===== src/rtl/regfile_wb_arbiter_pkg.sv =====
// Shared constants and grant encoding for the register-file write-back arbiter.
package regfile_wb_arbiter_pkg;

  localparam int unsigned DATA_W_DEF = 32;
  localparam int unsigned ADDR_W_DEF = 5;
  localparam int unsigned REG_ZERO   = 0;
  localparam int unsigned REG_RA     = 31;

  typedef enum logic [1:0] {
    GNT_NONE = 2'd0,
    GNT_LINK = 2'd1,
    GNT_ALU  = 2'd2,
    GNT_MEM  = 2'd3
  } grant_e;

endpackage


===== src/rtl/regfile_wb_arbiter_fifo.sv =====
// Small synchronous FIFO holding {addr,data} write-back entries for one source.
module wb_fifo #(
  parameter int unsigned W     = 37,
  parameter int unsigned DEPTH = 2
) (
  input  logic         clk_i,
  input  logic         rst_i,
  input  logic         push_i,
  input  logic [W-1:0] din_i,
  input  logic         pop_i,
  output logic [W-1:0] head_o,
  output logic         full_o,
  output logic         empty_o
);

  localparam int unsigned PW = $clog2(DEPTH);

  logic [W-1:0]  mem_q [DEPTH];
  logic [PW-1:0] wr_q;
  logic [PW-1:0] rd_q;
  logic [PW:0]   cnt_q;
  logic          push_ok;
  logic          pop_ok;

  assign full_o  = (cnt_q == (PW+1)'(DEPTH));
  assign empty_o = (cnt_q == '0);
  assign push_ok = push_i && !full_o;
  assign pop_ok  = pop_i && !empty_o;
  assign head_o  = mem_q[rd_q];

  // Storage array; contents are don't-care while empty, so no reset.
  always_ff @(posedge clk_i) begin
    if (push_ok) mem_q[wr_q] <= din_i;
  end

  // Pointers and occupancy; simultaneous push and pop leave the count unchanged.
  always_ff @(posedge clk_i) begin
    if (rst_i) begin
      wr_q  <= '0;
      rd_q  <= '0;
      cnt_q <= '0;
    end else begin
      if (push_ok) wr_q <= wr_q + 1'b1;
      if (pop_ok)  rd_q <= rd_q + 1'b1;
      case ({push_ok, pop_ok})
        2'b10:   cnt_q <= cnt_q + 1'b1;
        2'b01:   cnt_q <= cnt_q - 1'b1;
        default: cnt_q <= cnt_q;
      endcase
    end
  end

endmodule


===== src/rtl/regfile_wb_arbiter.sv =====
// Register-file write-port owner: buffers ALU/load results, takes JAL link writes,
// arbitrates one write per cycle and tracks outstanding destinations.
module regfile_wb_arbiter
  import regfile_wb_arbiter_pkg::*;
#(
  parameter int unsigned DATA_W     = DATA_W_DEF,
  parameter int unsigned ADDR_W     = ADDR_W_DEF,
  parameter int unsigned FIFO_DEPTH = 2
) (
  input  logic              CLK,
  input  logic              RST,
  input  logic              alu_valid,
  output logic              alu_ready,
  input  logic [ADDR_W-1:0] alu_addr,
  input  logic [DATA_W-1:0] alu_data,
  input  logic              mem_valid,
  output logic              mem_ready,
  input  logic [ADDR_W-1:0] mem_addr,
  input  logic [DATA_W-1:0] mem_data,
  input  logic              link_valid,
  input  logic [DATA_W-1:0] link_data,
  input  logic              issue_valid,
  input  logic [ADDR_W-1:0] issue_addr,
  output logic              WE3,
  output logic [ADDR_W-1:0] A3,
  output logic [DATA_W-1:0] WD3,
  output logic [31:0]       busy_mask
);

  localparam int unsigned EW = ADDR_W + DATA_W;

  logic [EW-1:0]     alu_head, mem_head;
  logic              alu_full, alu_empty, mem_full, mem_empty;
  logic              alu_pop, mem_pop;
  logic              link_pend_q;
  logic [DATA_W-1:0] link_data_q;
  grant_e            gnt, last_grant_q;
  logic [ADDR_W-1:0] sel_addr;
  logic [DATA_W-1:0] sel_data;
  logic              we_d;
  logic [31:0]       busy_d;

  assign alu_ready = !alu_full && !RST;
  assign mem_ready = !mem_full && !RST;

  wb_fifo #(.W(EW), .DEPTH(FIFO_DEPTH)) u_alu_fifo (
    .clk_i  (CLK),
    .rst_i  (RST),
    .push_i (alu_valid && alu_ready),
    .din_i  ({alu_addr, alu_data}),
    .pop_i  (alu_pop),
    .head_o (alu_head),
    .full_o (alu_full),
    .empty_o(alu_empty)
  );

  wb_fifo #(.W(EW), .DEPTH(FIFO_DEPTH)) u_mem_fifo (
    .clk_i  (CLK),
    .rst_i  (RST),
    .push_i (mem_valid && mem_ready),
    .din_i  ({mem_addr, mem_data}),
    .pop_i  (mem_pop),
    .head_o (mem_head),
    .full_o (mem_full),
    .empty_o(mem_empty)
  );

  // Grant select: pending link first, otherwise round-robin over non-empty heads.
  always_comb begin
    gnt      = GNT_NONE;
    sel_addr = '0;
    sel_data = '0;
    if (link_pend_q) begin
      gnt = GNT_LINK;
    end else if (!alu_empty && !mem_empty) begin
      gnt = (last_grant_q == GNT_ALU) ? GNT_MEM : GNT_ALU;
    end else if (!alu_empty) begin
      gnt = GNT_ALU;
    end else if (!mem_empty) begin
      gnt = GNT_MEM;
    end
    case (gnt)
      GNT_LINK: begin
        sel_addr = ADDR_W'(REG_RA);
        sel_data = link_data_q;
      end
      GNT_ALU:  {sel_addr, sel_data} = alu_head;
      GNT_MEM:  {sel_addr, sel_data} = mem_head;
      default: ;
    endcase
  end

  assign alu_pop = (gnt == GNT_ALU);
  assign mem_pop = (gnt == GNT_MEM);
  assign we_d    = (gnt != GNT_NONE) && (sel_addr != ADDR_W'(REG_ZERO));

  // Scoreboard next state: clear the committed destination, then let a new issue re-set it.
  always_comb begin
    busy_d = busy_mask;
    if (we_d) busy_d[sel_addr] = 1'b0;
    if (issue_valid && (issue_addr != ADDR_W'(REG_ZERO))) busy_d[issue_addr] = 1'b1;
  end

  // Link register: a fresh capture overrides the drain of the previous value.
  always_ff @(posedge CLK) begin
    if (RST) begin
      link_pend_q <= 1'b0;
      link_data_q <= '0;
    end else if (link_valid) begin
      link_pend_q <= 1'b1;
      link_data_q <= link_data;
    end else if (gnt == GNT_LINK) begin
      link_pend_q <= 1'b0;
    end
  end

  // Round-robin history; link grants leave it alone so ALU/MEM order resumes unchanged.
  always_ff @(posedge CLK) begin
    if (RST) begin
      last_grant_q <= GNT_MEM;
    end else if ((gnt == GNT_ALU) || (gnt == GNT_MEM)) begin
      last_grant_q <= gnt;
    end
  end

  // Registered write port; address/data hold when no write is issued.
  always_ff @(posedge CLK) begin
    if (RST) begin
      WE3 <= 1'b0;
      A3  <= '0;
      WD3 <= '0;
    end else begin
      WE3 <= we_d;
      if (we_d) begin
        A3  <= sel_addr;
        WD3 <= sel_data;
      end
    end
  end

  // Pending-write scoreboard register.
  always_ff @(posedge CLK) begin
    if (RST) busy_mask <= '0;
    else     busy_mask <= busy_d;
  end

endmodule


===== config.mk =====
export PLATFORM = asap7
export DESIGN_NAME = regfile_wb_arbiter
export DESIGN_NICKNAME = d
export VERILOG_FILES = /design/src/rtl/regfile_wb_arbiter_pkg.sv /design/src/rtl/regfile_wb_arbiter_fifo.sv /design/src/rtl/regfile_wb_arbiter.sv
export SDC_FILE = /design/constraint.sdc
export NUM_CORES = 1
export LEC_CHECK = 0
export ABC_AREA = 0
export BUFFER_PORTS_ARGS = -buffer_cell BUFx2_ASAP7_75t_R
export CORE_MARGIN = 3
export CORE_UTILIZATION = 53
export CORNER = BC
export CTS_CLUSTER_DIAMETER = 30
export DETAILED_ROUTE_END_ITERATION = 10
export PLACE_DENSITY = 0.91
export SLEW_MARGIN = 20
export SYNTH_ARGS = -nofsm -noshare
export SYNTH_HDL_FRONTEND = slang
export SYNTH_HIERARCHICAL = 1
export SYNTH_MINIMUM_KEEP_SIZE = 0
export SYNTH_SLANG_ARGS = --single-unit

===== constraint.sdc =====
# times in ps, capacitances in fF
create_clock -name CLK -period 238 [get_ports CLK]
set_clock_uncertainty 5 [all_clocks]
set_input_delay 0 -clock CLK [delete_from_list [all_inputs] [get_ports CLK]]
set_output_delay 0 -clock CLK [all_outputs]
set_load 5 [all_outputs]

==> summary.txt, run 1 <==
STA
  – Post-route minimum period: 257.7 ps
  – Setup violations, final: 48
  – Max Fclk: 3881 MHz
  – Final setup margin: -19.69 ps
  – Max-slew headroom: 0.4868
  – Hold Vio Cnt, Final: 0
  – Period Utilization, post-route: 1.083
  – Max Slew Vio Count: 0
  – Worst slew pin tran: between 150 and 200 ps
  – RSZ-0062 raised after global routing: yes

Placement
  – I/O Buffers: 187
  – Post-DP HPWL: around 3.3 mm
  – Gpl congestion: 0.5791
  – Pre-CTS WS: 3.415 ps
  – Placed insts: 1700

Floorplan
  – I/O Pins: 189
  – Die height: ~25 um
  – Die width: 24.62 um
  – Core area: 341.1 um^2
  – # rows: ~70
  – Die area: 606.2 um^2
  – Starting Density: 0.5389

Clock network
  – CTS tree: built
  – Clock root cell: BUFx4
  – Worst skew pair latency: between 70 and 80 ps
  – Clock-pin slew on the worst setup and hold paths: 13 ps
  – Clock Path Buffers: 3
  – CTS sink count: 262
  – Htree depth: 1
  – CTS Buf Count: 30

Setup path
  – CP Class: reg -> reg
  – Setup slack, reg-to-reg: -20 ps
  – Critical Path Slowest Stage Cell: DFFHQNx2
  – CP Max Fanout: 64
  – Req. time, crit path: just under 300 ps
  – Worst setup SP type: register
  – Cell Chain, Critical Path: BUFx6f -> NAND2x1 -> OA21x2 -> INVx1 -> OA222x2 -> AOI211x1
  – Worst Setup End Kind: register
  – Critical path's largest stage delay: 53 ps
  – Worst EP arrival: about 320 ps

Yosys
  – Cell taking the most area after synthesis: DFFHQNx1
  – Gate Count Post-Synth: 1424
  – Library cells used by synthesis: 38
  – Synth Flop Type: DFFHQNx1
  – FFs w/ async S/R, synth: 0
  – Synth top area cells: DFFHQNx1 42%, NOR2x1 7.3%, NAND2x1 6.3%
  – Fraction of the yosys area taken by sequential cells: 0.4156
  – Yosys warnings: 34
  – Post-synth top area share: 0.4156
  – Synthesized area: 183.8 um^2
  – Net Count, Synth: 1541
  – #FFs+latches synth: 262
  – Mean Syn Cell Area: 0.1291 um^2

Layout
  – Layout Nets: between 2000 and 2500
  – Final core occ: 0.7643
  – Post-Layout Cell Count: ~2500
  – Syn-to-layout area delta: 41.82%
  – Ratio of cells with drive above 1 in the final layout: 0.5969
  – Number of diodes: 0
  – Fillcell total: 1039

Global route
  – Vias in the first global route: between 10000 and 15000
  – Largest net degree at the start of global routing: 65
  – First-pass GRT wire length: 7.740 mm
  – Total congestion overflow: 0
  – Total GRT Usage: 0.09760

Route
  – M2 wire length: between 1.5 and 2 mm
  – 1st-iter DRT viols: slightly below 500
  – Pre-antenna DRT Iters: 4
  – DRT Wirelength: 6.795 mm
  – M4 routed WL: about 940 um
  – Detailed-route DRC error count: 0
  – Routed len/inst: 2.764 um
  – Via/cell ratio: 7.394
  – DR WL M3: 3.374 mm
  – Vias: roughly 18000
  – DRT antenna net count: 0

Pwr
  – Switch Pwr: roughly 2000 uW
  – Internal Dissipation: 4170 uW
  – Sw Ratio: 0.3247
  – Clock power share: 0.222
  – Pleak: 0.1579 uW
  – Gate power share: 0.353
  – Pwr Density: 23690 mW/mm^2
  – Reg power frac: 0.425
  – Worst vdd ir: 7519 uV

Run status
  – Outcome: complete, but fails checks
  – Violated checks: negative setup slack

Job
  – Max-Cap Viols: 0

Worst hold path
  – Type of the worst min-delay path: in -> reg
## cell type report
class                      count  area [um^2]  area share
inverter                     243        10.79     0.04139
multi-input combinational    814        89.84      0.3447
clock buffer                  50        7.188     0.02757
tap                          136        3.966     0.01521
timing repair buffer         952        72.40      0.2778
tie                            1      0.04374   0.0001678
sequential                   262        76.44      0.2932
## Yosys cell counts, drive strengths merged (15+ instances only)
cell    instances
INV           243
OA211          46
DFFHQN        262
OA222          32
NAND2         134
AO21          158
AND5           16
AOI211         53
BUF           104
AND4           50
NOR2          153
OR3            18
AND2           15
OA21           86
## per-stage QoR
| step | area [um^2] | setup TNS, ps | total power [uW] | hold WS (ps) |
|---|---|---|---|---|
| floorplan | 188.3 | -458.9 | 4112 | -8.647 |
| CTS | 233.8 | 0 | 5794 | -66.49 |
| detailed placement | 201.0 | 0 | 4374 | 12.01 |
| finish | 260.7 | -141.8 | 6176 | 2.147 |
| global route | 260.7 | -208.2 | 6264 | 1.629 |
| global placement | 201.0 | 0 | 4342 | 11.59 |
## registers in the layout, indices dropped and copies added, names as in the netlist, named ones only
register / cells
A3: 5
WD3: 32
WE3: 1
busy_mask: 31
last_grant_q: 2
link_data_q: 32
link_pend_q: 1
u_alu_fifo/cnt_q: 2
u_alu_fifo/mem_q: 74
u_alu_fifo/rd_q: 1
u_alu_fifo/wr_q: 1
u_mem_fifo/cnt_q: 2
u_mem_fifo/mem_q: 74
u_mem_fifo/rd_q: 1
u_mem_fifo/wr_q: 1
## power by group through the flow
stage / logic, uW / clock network [uW] / registers (uW)
2_1_floorplan: 1500 / 0 / 2610
3_3_place_gp: 1720 / 0 / 2630
3_5_place_dp: 1740 / 0 / 2640
4_1_cts: 1880 / 1320 / 2590
5_1_grt: 2230 / 1400 / 2630
6_report: 2180 / 1370 / 2630
## worst paths after layout
| kind | cells after the start | from | endpoint |
|---|---|---|---|
| worst max-delay path | 6 | register | WD3[11] |
| worst min-delay path | 8 | alu_data[24] | u_alu_fifo/mem_q[0][24] |
| worst max register to register | 6 | register | WD3[11] |
| worst min register to register | 1 | busy_mask[5] | busy_mask[5] |
## what timing repair did
action / 4_1_cts / 5_1_grt
hold buffers: 352 / 342
resized for setup: 0 / 17
setup endpoints to repair: 0 / 60
hold endpoints to repair: 251 / 149
setup buffers: 0 / 12
## cells in the final DEF, fill, tap and decap left out, types with 10 or more instances in the layout
cell type / netlist / final
BUFx8: 0 / 27
NOR2x1: 153 / 84
AO21x2: 100 / 102
BUFx3: 7 / 41
NOR2x2: 0 / 69
OA211x2: 46 / 46
AND2x2: 15 / 12
OA21x2: 86 / 86
BUFx6f: 17 / 23
OR2x2: 14 / 14
AO21x1: 58 / 56
AND4x1: 50 / 49
OR3x1: 17 / 17
INVx1: 237 / 235
DFFHQNx1: 262 / 259
AND5x1: 16 / 16
NAND2x1: 133 / 132
AOI211x1: 53 / 53
AND3x1: 10 / 10
BUFx2: 64 / 896
OA222x2: 32 / 32
## cells by family after synthesis
logic type,Yosys count,synth area share
compound gates,396,0.2565
xor+xnor,2,0.001745
buf+inv,347,0.1188
flops,262,0.4156
other cells,1,0.0002380
simple gates,416,0.2070
## per-layer routing
layer	vias to the layer above	global-route usage	part of all wire
M2	9243	0.1793	0.27
M3	1989	0.2092	0.50
M6	8	0.001685	0.0012
M7	-	0	0.0044
M4	434	0.04271	0.14
M1	6490	-	-
M5	10	0.04157	0.094
## worst max-delay path: cells and delay by family (launching register included)
family,cells,cell delay [ps]
buf+inv,2,37
flops,1,53
simple gates,1,33
compound gates,3,66
Power figures use the tool's default switching activity.
==> inputs of run 2 (changes only) <==
- ABC_AREA: 0 -> 1
- PLACE_DENSITY: 0.91 -> 0.9
==> run 2 against run 1 <==
  * The run still ends with negative setup slack unresolved
  * Design area rose by 4.5%
  * Synthesized cell count fell by 0.35%
  * Via count rose by 3.2%
  * Worst setup slack improved by 12 ps
==> summary.txt, run 2 <==
Yosys
  – Cell taking the most area after synthesis: DFFHQNx1
  – Yosys warnings: 34 (unchanged)
  – Synth top cells by count: 262 x DFFHQNx1, 258 x OAI21x1, 229 x NAND2x1
  – Mean Syn Cell Area: 0.1312 um^2 (+1.7%)
  – Synth Flop Type: DFFHQNx1
  – Gate Count Post-Synth: 1419 (-0.35%)
  – Post-synth top area share: 0.4103 (-0.005370)
  – #FFs+latches synth: 262 (unchanged)
  – Library cells used by synthesis: 27 (-29%)
  – FFs w/ async S/R, synth: 0 (unchanged)
  – Synth top area cells: DFFHQNx1 41%, OAI21x1 16%, NAND2x1 11%
  – Top-count cell post-synth: DFFHQNx1
  – Fraction of the yosys area taken by sequential cells: 0.4103 (-0.005370)
  – Net Count, Synth: 1536 (-0.32%)
  – Synthesized area: 186.2 um^2 (+1.3%)

Pwr
  – Worst vdd ir: 9035 uV (+20%)
  – Clock power share: 0.247 (+0.025)
  – Internal Dissipation: 3724 uW (-11%)
  – Gate power share: 0.326 (-0.027)
  – Pleak: 0.1672 uW (+5.9%)
  – Pwr Density: 21130 mW/mm^2 (-11%)
  – Switch Pwr: 2031 uW (+1.3%)
  – Reg power frac: 0.427 (+0.002)
  – Sw Ratio: 0.3528 (+0.02811)

Floorplan
  – Die height: 24.74 um (+0.50%)
  – Core area: 343.0 um^2 (+0.58%)
  – # rows: 68 (unchanged)
  – I/O Pins: 189 (unchanged)
  – Die area: 612.3 um^2 (+0.99%)
  – Starting Density: 0.5428 (+0.003898)
  – Die width: 24.74 um (+0.50%)

Clock network
  – Clock Path Buffers: 3 (unchanged)
  – CTS Buf Count: 30 (unchanged)
  – Worst skew pair latency: 80 ps (about the same)
  – CTS sink count: 262 (unchanged)
  – CTS tree: built
  – Clock-pin slew on the worst setup and hold paths: 14 ps (about the same)
  – Clock root cell: BUFx4
  – Htree depth: 1 (unchanged)

Worst hold path
  – Type of the worst min-delay path: in -> reg
  – Hold_sp: mem_valid
  – Hold Path End: u_mem_fifo/wr_q
  – Worst hold path depth: 8 (unchanged)

Global route
  – M4 global-route usage: 0.04217 (-0.0005381)
  – First-pass GRT wire length: 8.117 mm (+4.9%)
  – Global-route layer with the greatest usage: M3
  – Largest net degree at the start of global routing: 68 (+4.6%)
  – M3 Use GR: 0.2172 (+0.008061)
  – Total GRT Usage: 0.1043 (+0.006665)
  – Total congestion overflow: 0 (unchanged)
  – Vias in the first global route: 14350 (-1.4%)
  – Global-route M2 utilization: 0.1982 (+0.01893)

Layout
  – Ratio of cells with drive above 1 in the final layout: 0.4913 (-0.1056)
  – Post-Layout Cell Count: 2546 (+3.6%)
  – Number of diodes: 0 (unchanged)
  – Biggest regs: u_alu_fifo/mem_q x74, u_mem_fifo/mem_q x74
  – Layout Nets: 2505 (+3.5%)
  – Fillcell total: 1030 (-0.87%)
  – Syn-to-layout area delta: 46.26%
  – Commonest non-fill, non-tap cells in the layout: 932 x BUFx2, 258 x OAI21x1, 257 x DFFHQNx1
  – Post-route cell area: 272.4 um^2 (+4.5%)
  – Commonest non-fill, non-tap cell in the layout: BUFx2

STA
  – Setup violations, final: 63 (+31%)
  – Post-route minimum period: 245.9 ps (-11.79 ps)
  – Max-slew headroom: 0.5953 (+0.1085)
  – Worst slew pin tran: 129.5 ps (-34.72 ps)
  – Max Fclk: 4067 MHz (+4.8%)
  – Max Slew Vio Count: 0 (unchanged)
  – Final setup margin: -7.898 ps (+11.79 ps)
  – RSZ-0062 raised after global routing: yes
  – Period Utilization, post-route: 1.033 (-0.04954)
  – Hold Vio Cnt, Final: 0 (unchanged)

Route
  – Routed len/inst: 2.857 um (+3.4%)
  – DRT antenna net count: 0 (unchanged)
  – Vias: 18750 (+3.2%)
  – DRT Wirelength: 7.275 mm (+7.1%)
  – Pre-antenna DRT Iters: 6 (+2)
  – Detailed-route DRC error count: 0 (unchanged)
  – Via/cell ratio: 7.364 (-0.40%)
  – 1st-iter DRT viols: 405 (-18%)

Setup path
  – Worst Setup End Kind: register
  – Register-to-Register Path Depth: 8 (+2)
  – Reg-to-Reg End: WD3[9]
  – Worst setup SP type: register
  – Worst EP arrival: 313 ps (-4 ps)
  – Req. time, crit path: 305 ps (+8 ps)
  – CP Max Fanout: 46 (-28%)
  – Setup slack, reg-to-reg: -8 ps (+12 ps)
  – CP Class: reg -> reg

Placement
  – Placed inst area: 204.2 um^2 (+1.6%)
  – Placed insts: 1718 (+1.1%)
  – Post-DP HPWL: 3.501 mm (+6.0%)
  – I/O Buffers: 187 (unchanged)
  – Pre-CTS WS: 2.679 ps (-0.7359 ps)
  – Gpl congestion: 0.5855 (+1.1%)

Run status
  – Violated checks: negative setup slack
  – Outcome: complete, but fails checks

Job
  – Max-Cap Viols: 0 (unchanged)
[run 2: changes by cell type after synthesis, moves of 38 or more]
cell      before  now
AND4x1        50    0
AO21x2       100    0
AOI211x1      53    0
AOI21x1        4   81
INVx1        237  173
NAND2x1      133  229
NAND3x1        2   40
NOR2x1       153   99
OA21x2        86    7
OAI21x1        6  258
[run 2: cells by family after synthesis]
| logic type | Yosys count | synth area share |
|---|---|---|
| buffers and inverters | 274 | 0.08801 |
| flip-flops | 262 | 0.4103 |
| AND/OR/NAND/NOR | 395 | 0.2031 |
| other | 1 | 0.0002349 |
| AO/OA/AOI/OAI | 487 | 0.2984 |
[run 2: timing repair]
item | 4_1_cts | 5_1_grt
setup endpoints to repair | 21 | 138
hold buffers | 355 | 383
setup buffers | 1 | 32
gates cloned | 0 | 4
hold endpoints to repair | 262 | 242
pin swaps | 0 | 24
gates resized for setup | 0 | 65
[run 2: per-stage QoR]
step / total power [uW] / hold slack [ps] / setup TNS [ps] / utilization
after floorplan: 3552 / -2.034 / -251.3 / -
after global placement: 3820 / 12.70 / 0 / 0.5954
after detailed placement: 3848 / 12.92 / 0 / 0.5954
after CTS: 5292 / -67.07 / 0 / 0.6930
after global routing: 5824 / -0.3985 / -493.0 / 0.7939
final: 5755 / 3.316 / -168.5 / 0.7939
[run 2: final cells by class]
class / instances / area [um^2] / share of cell area
multi-input cells: 882 / 96.16 / 0.3531
flip-flops and latches: 262 / 76.47 / 0.2808
inverters: 177 / 7.990 / 0.02934
well taps: 136 / 3.966 / 0.01456
clock buffers: 54 / 7.480 / 0.02746
tie cells: 1 / 0.04374 / 0.0001606
repair buffers: 1034 / 80.25 / 0.2946
[run 2: per-layer routing]
| metal | routed length (um) | vias to the layer above |
|---|---|---|
| M7 | 0 | - |
| M6 | 0 | 2 |
| M5 | 624 | 6 |
| M4 | 955 | 357 |
| M3 | 3714 | 1965 |
| M2 | 1979 | 9872 |
| M1 | - | 6548 |
[run 2: power groups by stage]
| stage | clock, uW | sequential, uW | combinational, uW |
|---|---|---|---|
| 5_1_grt | 1450 | 2460 | 1910 |
| 6_report | 1420 | 2460 | 1880 |
| 3_5_place_dp | 0 | 2470 | 1370 |
| 3_3_place_gp | 0 | 2470 | 1350 |
| 4_1_cts | 1350 | 2430 | 1520 |
| 2_1_floorplan | 0 | 2450 | 1110 |
[run 2: worst max-delay path by stage]
| stage | slack (ps) | end | depth (start not counted) |
|---|---|---|---|
| after floorplan | -7 | WE3 | 11 |
| after global placement | 6 | u_alu_fifo/cnt_q[0] | 9 |
| after detailed placement | 3 | u_alu_fifo/cnt_q[0] | 9 |
| after CTS | 3 | u_alu_fifo/mem_q[0][9] | 12 |
| after global routing | -14 | A3[2] | 10 |
| final | -8 | WD3[9] | 8 |
[run 2: worst max-delay path: stages (launching register included)]
cell and delay, ps:
DFFHQNx2 47, BUFx6f 19, BUFx3 50, NOR2x1 20, AO21x1 23, AOI22x1 18, OAI21x1 15, OAI21x1 10
AOI21x1 10
==> inputs of run 3 (changes only) <==
- MAX_ROUTING_LAYER: default -> M5
- clock period: 238 -> 198 ps (I/O delays scaled with it)
==> run 3 against run 2 <==
  * The flow still finishes with violations (negative setup slack)
  * Sequential power rose by 20%
  * Hold slack got worse by 0.14 ps
  * First-iteration DRC count decreased by 0.74%
  * Utilization increased by 5.3 points
  * Clock power is 34% higher
  * Worst setup slack got worse by 56 ps
  * Die area unchanged
  * Critical path type unchanged
  * Critical endpoint is now WD3[12]
  * Largest power group unchanged
==> summary.txt, run 3 (synthesized netlist as in run 2, its figures left out) <==
STA
  – Max Fclk: 3817 MHz (-6.1%)
  – Max-slew headroom: 0.3866 (-0.2087)
  – Period Utilization, post-route: 1.323 (+0.2899)
  – Hold WS: 3.174 ps (-0.1416 ps)
  – Max Slew Vio Count: 0 (unchanged)
  – Final setup margin: -63.96 ps (-56.07 ps)
  – Hold Vio Cnt, Final: 0 (unchanged)
  – Worst slew pin tran: 196.3 ps (+66.78 ps)
  – Post-route minimum period: 262.0 ps (+16.07 ps)
  – RSZ-0062 raised after global routing: yes
  – Setup violations, final: 229 (+260%)

Route
  – Routed len/inst: 3.136 um (+9.8%)
  – 1st-iter DRT viols: 402 (-0.74%)
  – M2 wire length: 2.321 mm (+17%)
  – Via/cell ratio: 7.492 (+1.7%)
  – Pre-antenna DRT Iters: 4 (-2)
  – DRT antenna net count: 0 (unchanged)
  – Detailed-route DRC error count: 0 (unchanged)
  – DR WL M3: 4.236 mm (+14%)
  – Vias: 19260 (+2.7%)
  – M4 routed WL: 1.029 mm (+7.7%)
  – DRT Wirelength: 8.063 mm (+11%)

Setup path
  – Critical path's largest stage delay: 46 ps (-4 ps)
  – Register-to-Register Path Depth: 10 (+2)
  – Critical Path Slowest Stage Cell: DFFHQNx2
  – Cell family with most CP delay: compound AO/OA/AOI/OAI gates
  – Cell Chain, Critical Path: AND2x4 -> INVx3 -> OAI21x1 -> AOI21x1 -> BUFx6f -> BUFx4f -> AOI22x1 -> OAI21x1 -> OAI21x1 -> AOI21x1
  – Buf/Inv on CP: 3 (+1)
  – Setup slack, reg-to-reg: -64 ps (-56 ps)
  – Worst setup SP type: register
  – CP Max Fanout: 25 (-46%)
  – Worst EP arrival: 319 ps (+6 ps)
  – Reg-to-Reg End: WD3[12]
  – Worst Setup End Kind: register
  – CP Class: reg -> reg
  – Req. time, crit path: 255 ps (-50 ps)
  – Most frequent CP cell: OAI21x1
  – RR Startpoint: u_mem_fifo/cnt_q[0]

Clock network
  – Clock root cell: BUFx4
  – CTS Buf Count: 30 (unchanged)
  – CTS tree: built
  – CTS sink count: 262 (unchanged)
  – Clock-pin slew on the worst setup and hold paths: 16 ps (+2 ps)
  – Worst skew pair latency: 80 ps (about the same)
  – Htree depth: 1 (unchanged)
  – Clock Path Buffers: 3 (unchanged)

Layout
  – Commonest non-fill, non-tap cell in the layout: BUFx2
  – Syn-to-layout area delta: 55.98%
  – Biggest regs: u_alu_fifo/mem_q x74, u_mem_fifo/mem_q x74
  – Ratio of cells with drive above 1 in the final layout: 0.5483 (+0.05697)
  – Layout Nets: 2529 (+0.96%)
  – Commonest non-fill, non-tap cells in the layout: 890 x BUFx2, 258 x DFFHQNx1, 258 x OAI21x1
  – Fillcell total: 914 (-11%)
  – Post-route cell area: 290.5 um^2 (+6.6%)
  – Final core occ: 0.8467 (+0.05279)
  – Reg area: 76.46 um^2 (about the same)
  – Number of diodes: 0 (unchanged)
  – Area of the multi-input gates: 104.2 um^2 (+8.3%)

Placement
  – I/O Buffers: 187 (unchanged)
  – Post-DP HPWL: 3.614 mm (+3.2%)
  – Gpl congestion: 0.6449 (+10%)
  – Placed inst area: 208.0 um^2 (+1.8%)

Run status
  – Violated checks: negative setup slack
  – Outcome: complete, but fails checks

Floorplan
  – I/O Pins: 189 (unchanged)
  – Die width: 24.74 um (unchanged)
  – Starting Density: 0.5428 (unchanged)
  – Die height: 24.74 um (unchanged)
  – Die area: 612.3 um^2 (unchanged)
  – Core area: 343.0 um^2 (unchanged)
  – # rows: 68 (unchanged)

Worst hold path
  – Hold Path End: u_alu_fifo/mem_q[0][13]
  – Type of the worst min-delay path: in -> reg
  – Worst hold path depth: 9 (+1)
  – Hold_sp: alu_data[13]

Pwr
  – Reg power frac: 0.402 (-0.025)
  – Clock power share: 0.257 (+0.010)
  – Switch Pwr: 2606 uW (+28%)
  – Gate power share: 0.341 (+0.015)
  – Sw Ratio: 0.3536 (+0.0007108)
  – Worst vdd ir: 8896 uV (-1.5%)
  – Pwr Density: 25370 mW/mm^2 (+20%)
  – Pleak: 0.1901 uW (+14%)
  – Internal Dissipation: 4764 uW (+28%)

Global route
  – First-pass GRT wire length: 9.215 mm (+14%)
  – Largest net degree at the start of global routing: 67 (-1.5%)
  – Total congestion overflow: 0 (unchanged)
  – Vias in the first global route: 15430 (+7.5%)
  – Total GRT Usage: 0.1554 (+0.05115)

Job
  – Max-Cap Viols: 0 (unchanged)
[run 3: worst max-delay path by stage]
stage / from / to / cells past startpoint
floorplan: u_alu_fifo/cnt_q[0] / WE3 / 11
global placement: u_alu_fifo/cnt_q[0] / WD3[18] / 9
detailed placement: u_alu_fifo/cnt_q[0] / WD3[20] / 9
CTS: u_alu_fifo/cnt_q[0] / WD3[15] / 12
global route: u_mem_fifo/cnt_q[0] / busy_mask[20] / 12
finish: u_mem_fifo/cnt_q[0] / WD3[12] / 10
[run 3: metrics by stage]
step	TNS (ps)	std cells	total power [uW]	setup slack (ps)
floorplan	-5124	1419	4298	-47.36
global placement	-2752	1744	4664	-28.66
detailed placement	-3285	1744	4699	-31.47
CTS	-4115	2230	6820	-34.82
global route	-8119	2571	7426	-64.83
finish	-7670	2571	7370	-63.96
[run 3: layout make-up]
class	count	area share
clock buffer	54	0.02901
clock inverter	1	0.0002510
sequential	262	0.2632
tap	136	0.01365
tie	1	0.0001506
inverter	177	0.02776
multi-input combinational	883	0.3586
timing repair buffer	1057	0.3073
[run 3: layer usage]
metal	share of wire	track usage	vias up
M7	0	-	-
M6	0	-	0
M5	0.059	0.04752	0
M4	0.13	0.04562	322
M3	0.53	0.2541	2146
M2	0.29	0.2324	10200
M1	-	-	6595
[run 3: power by group through the flow]
| stage | clock (uW) | sequential [uW] | combinational (uW) |
|---|---|---|---|
| finish | 1900 | 2960 | 2520 |
| detailed placement | 0 | 2970 | 1730 |
| CTS | 1810 | 2910 | 2100 |
| floorplan | 0 | 2940 | 1360 |
| global route | 1920 | 2960 | 2540 |
| global placement | 0 | 2960 | 1710 |
[run 3: tightest hold or removal path: stages]
cell	delay [ps]
BUFx2	10
BUFx2	12
BUFx2	12
BUFx2	12
BUFx2	12
BUFx2	12
BUFx2	15
NAND2x2	7
OAI21x1	5
[run 3: repair_timing]
action | 4_1_cts | 5_1_grt
setup buffers | 28 | 30
gates resized for setup | 173 | 132
cloned | 29 | 3
endpoints found under the hold margin | 262 | 179
setup endpoints to repair | 224 | 229
pin swaps | 29 | 75
hold buffers | 374 | 319
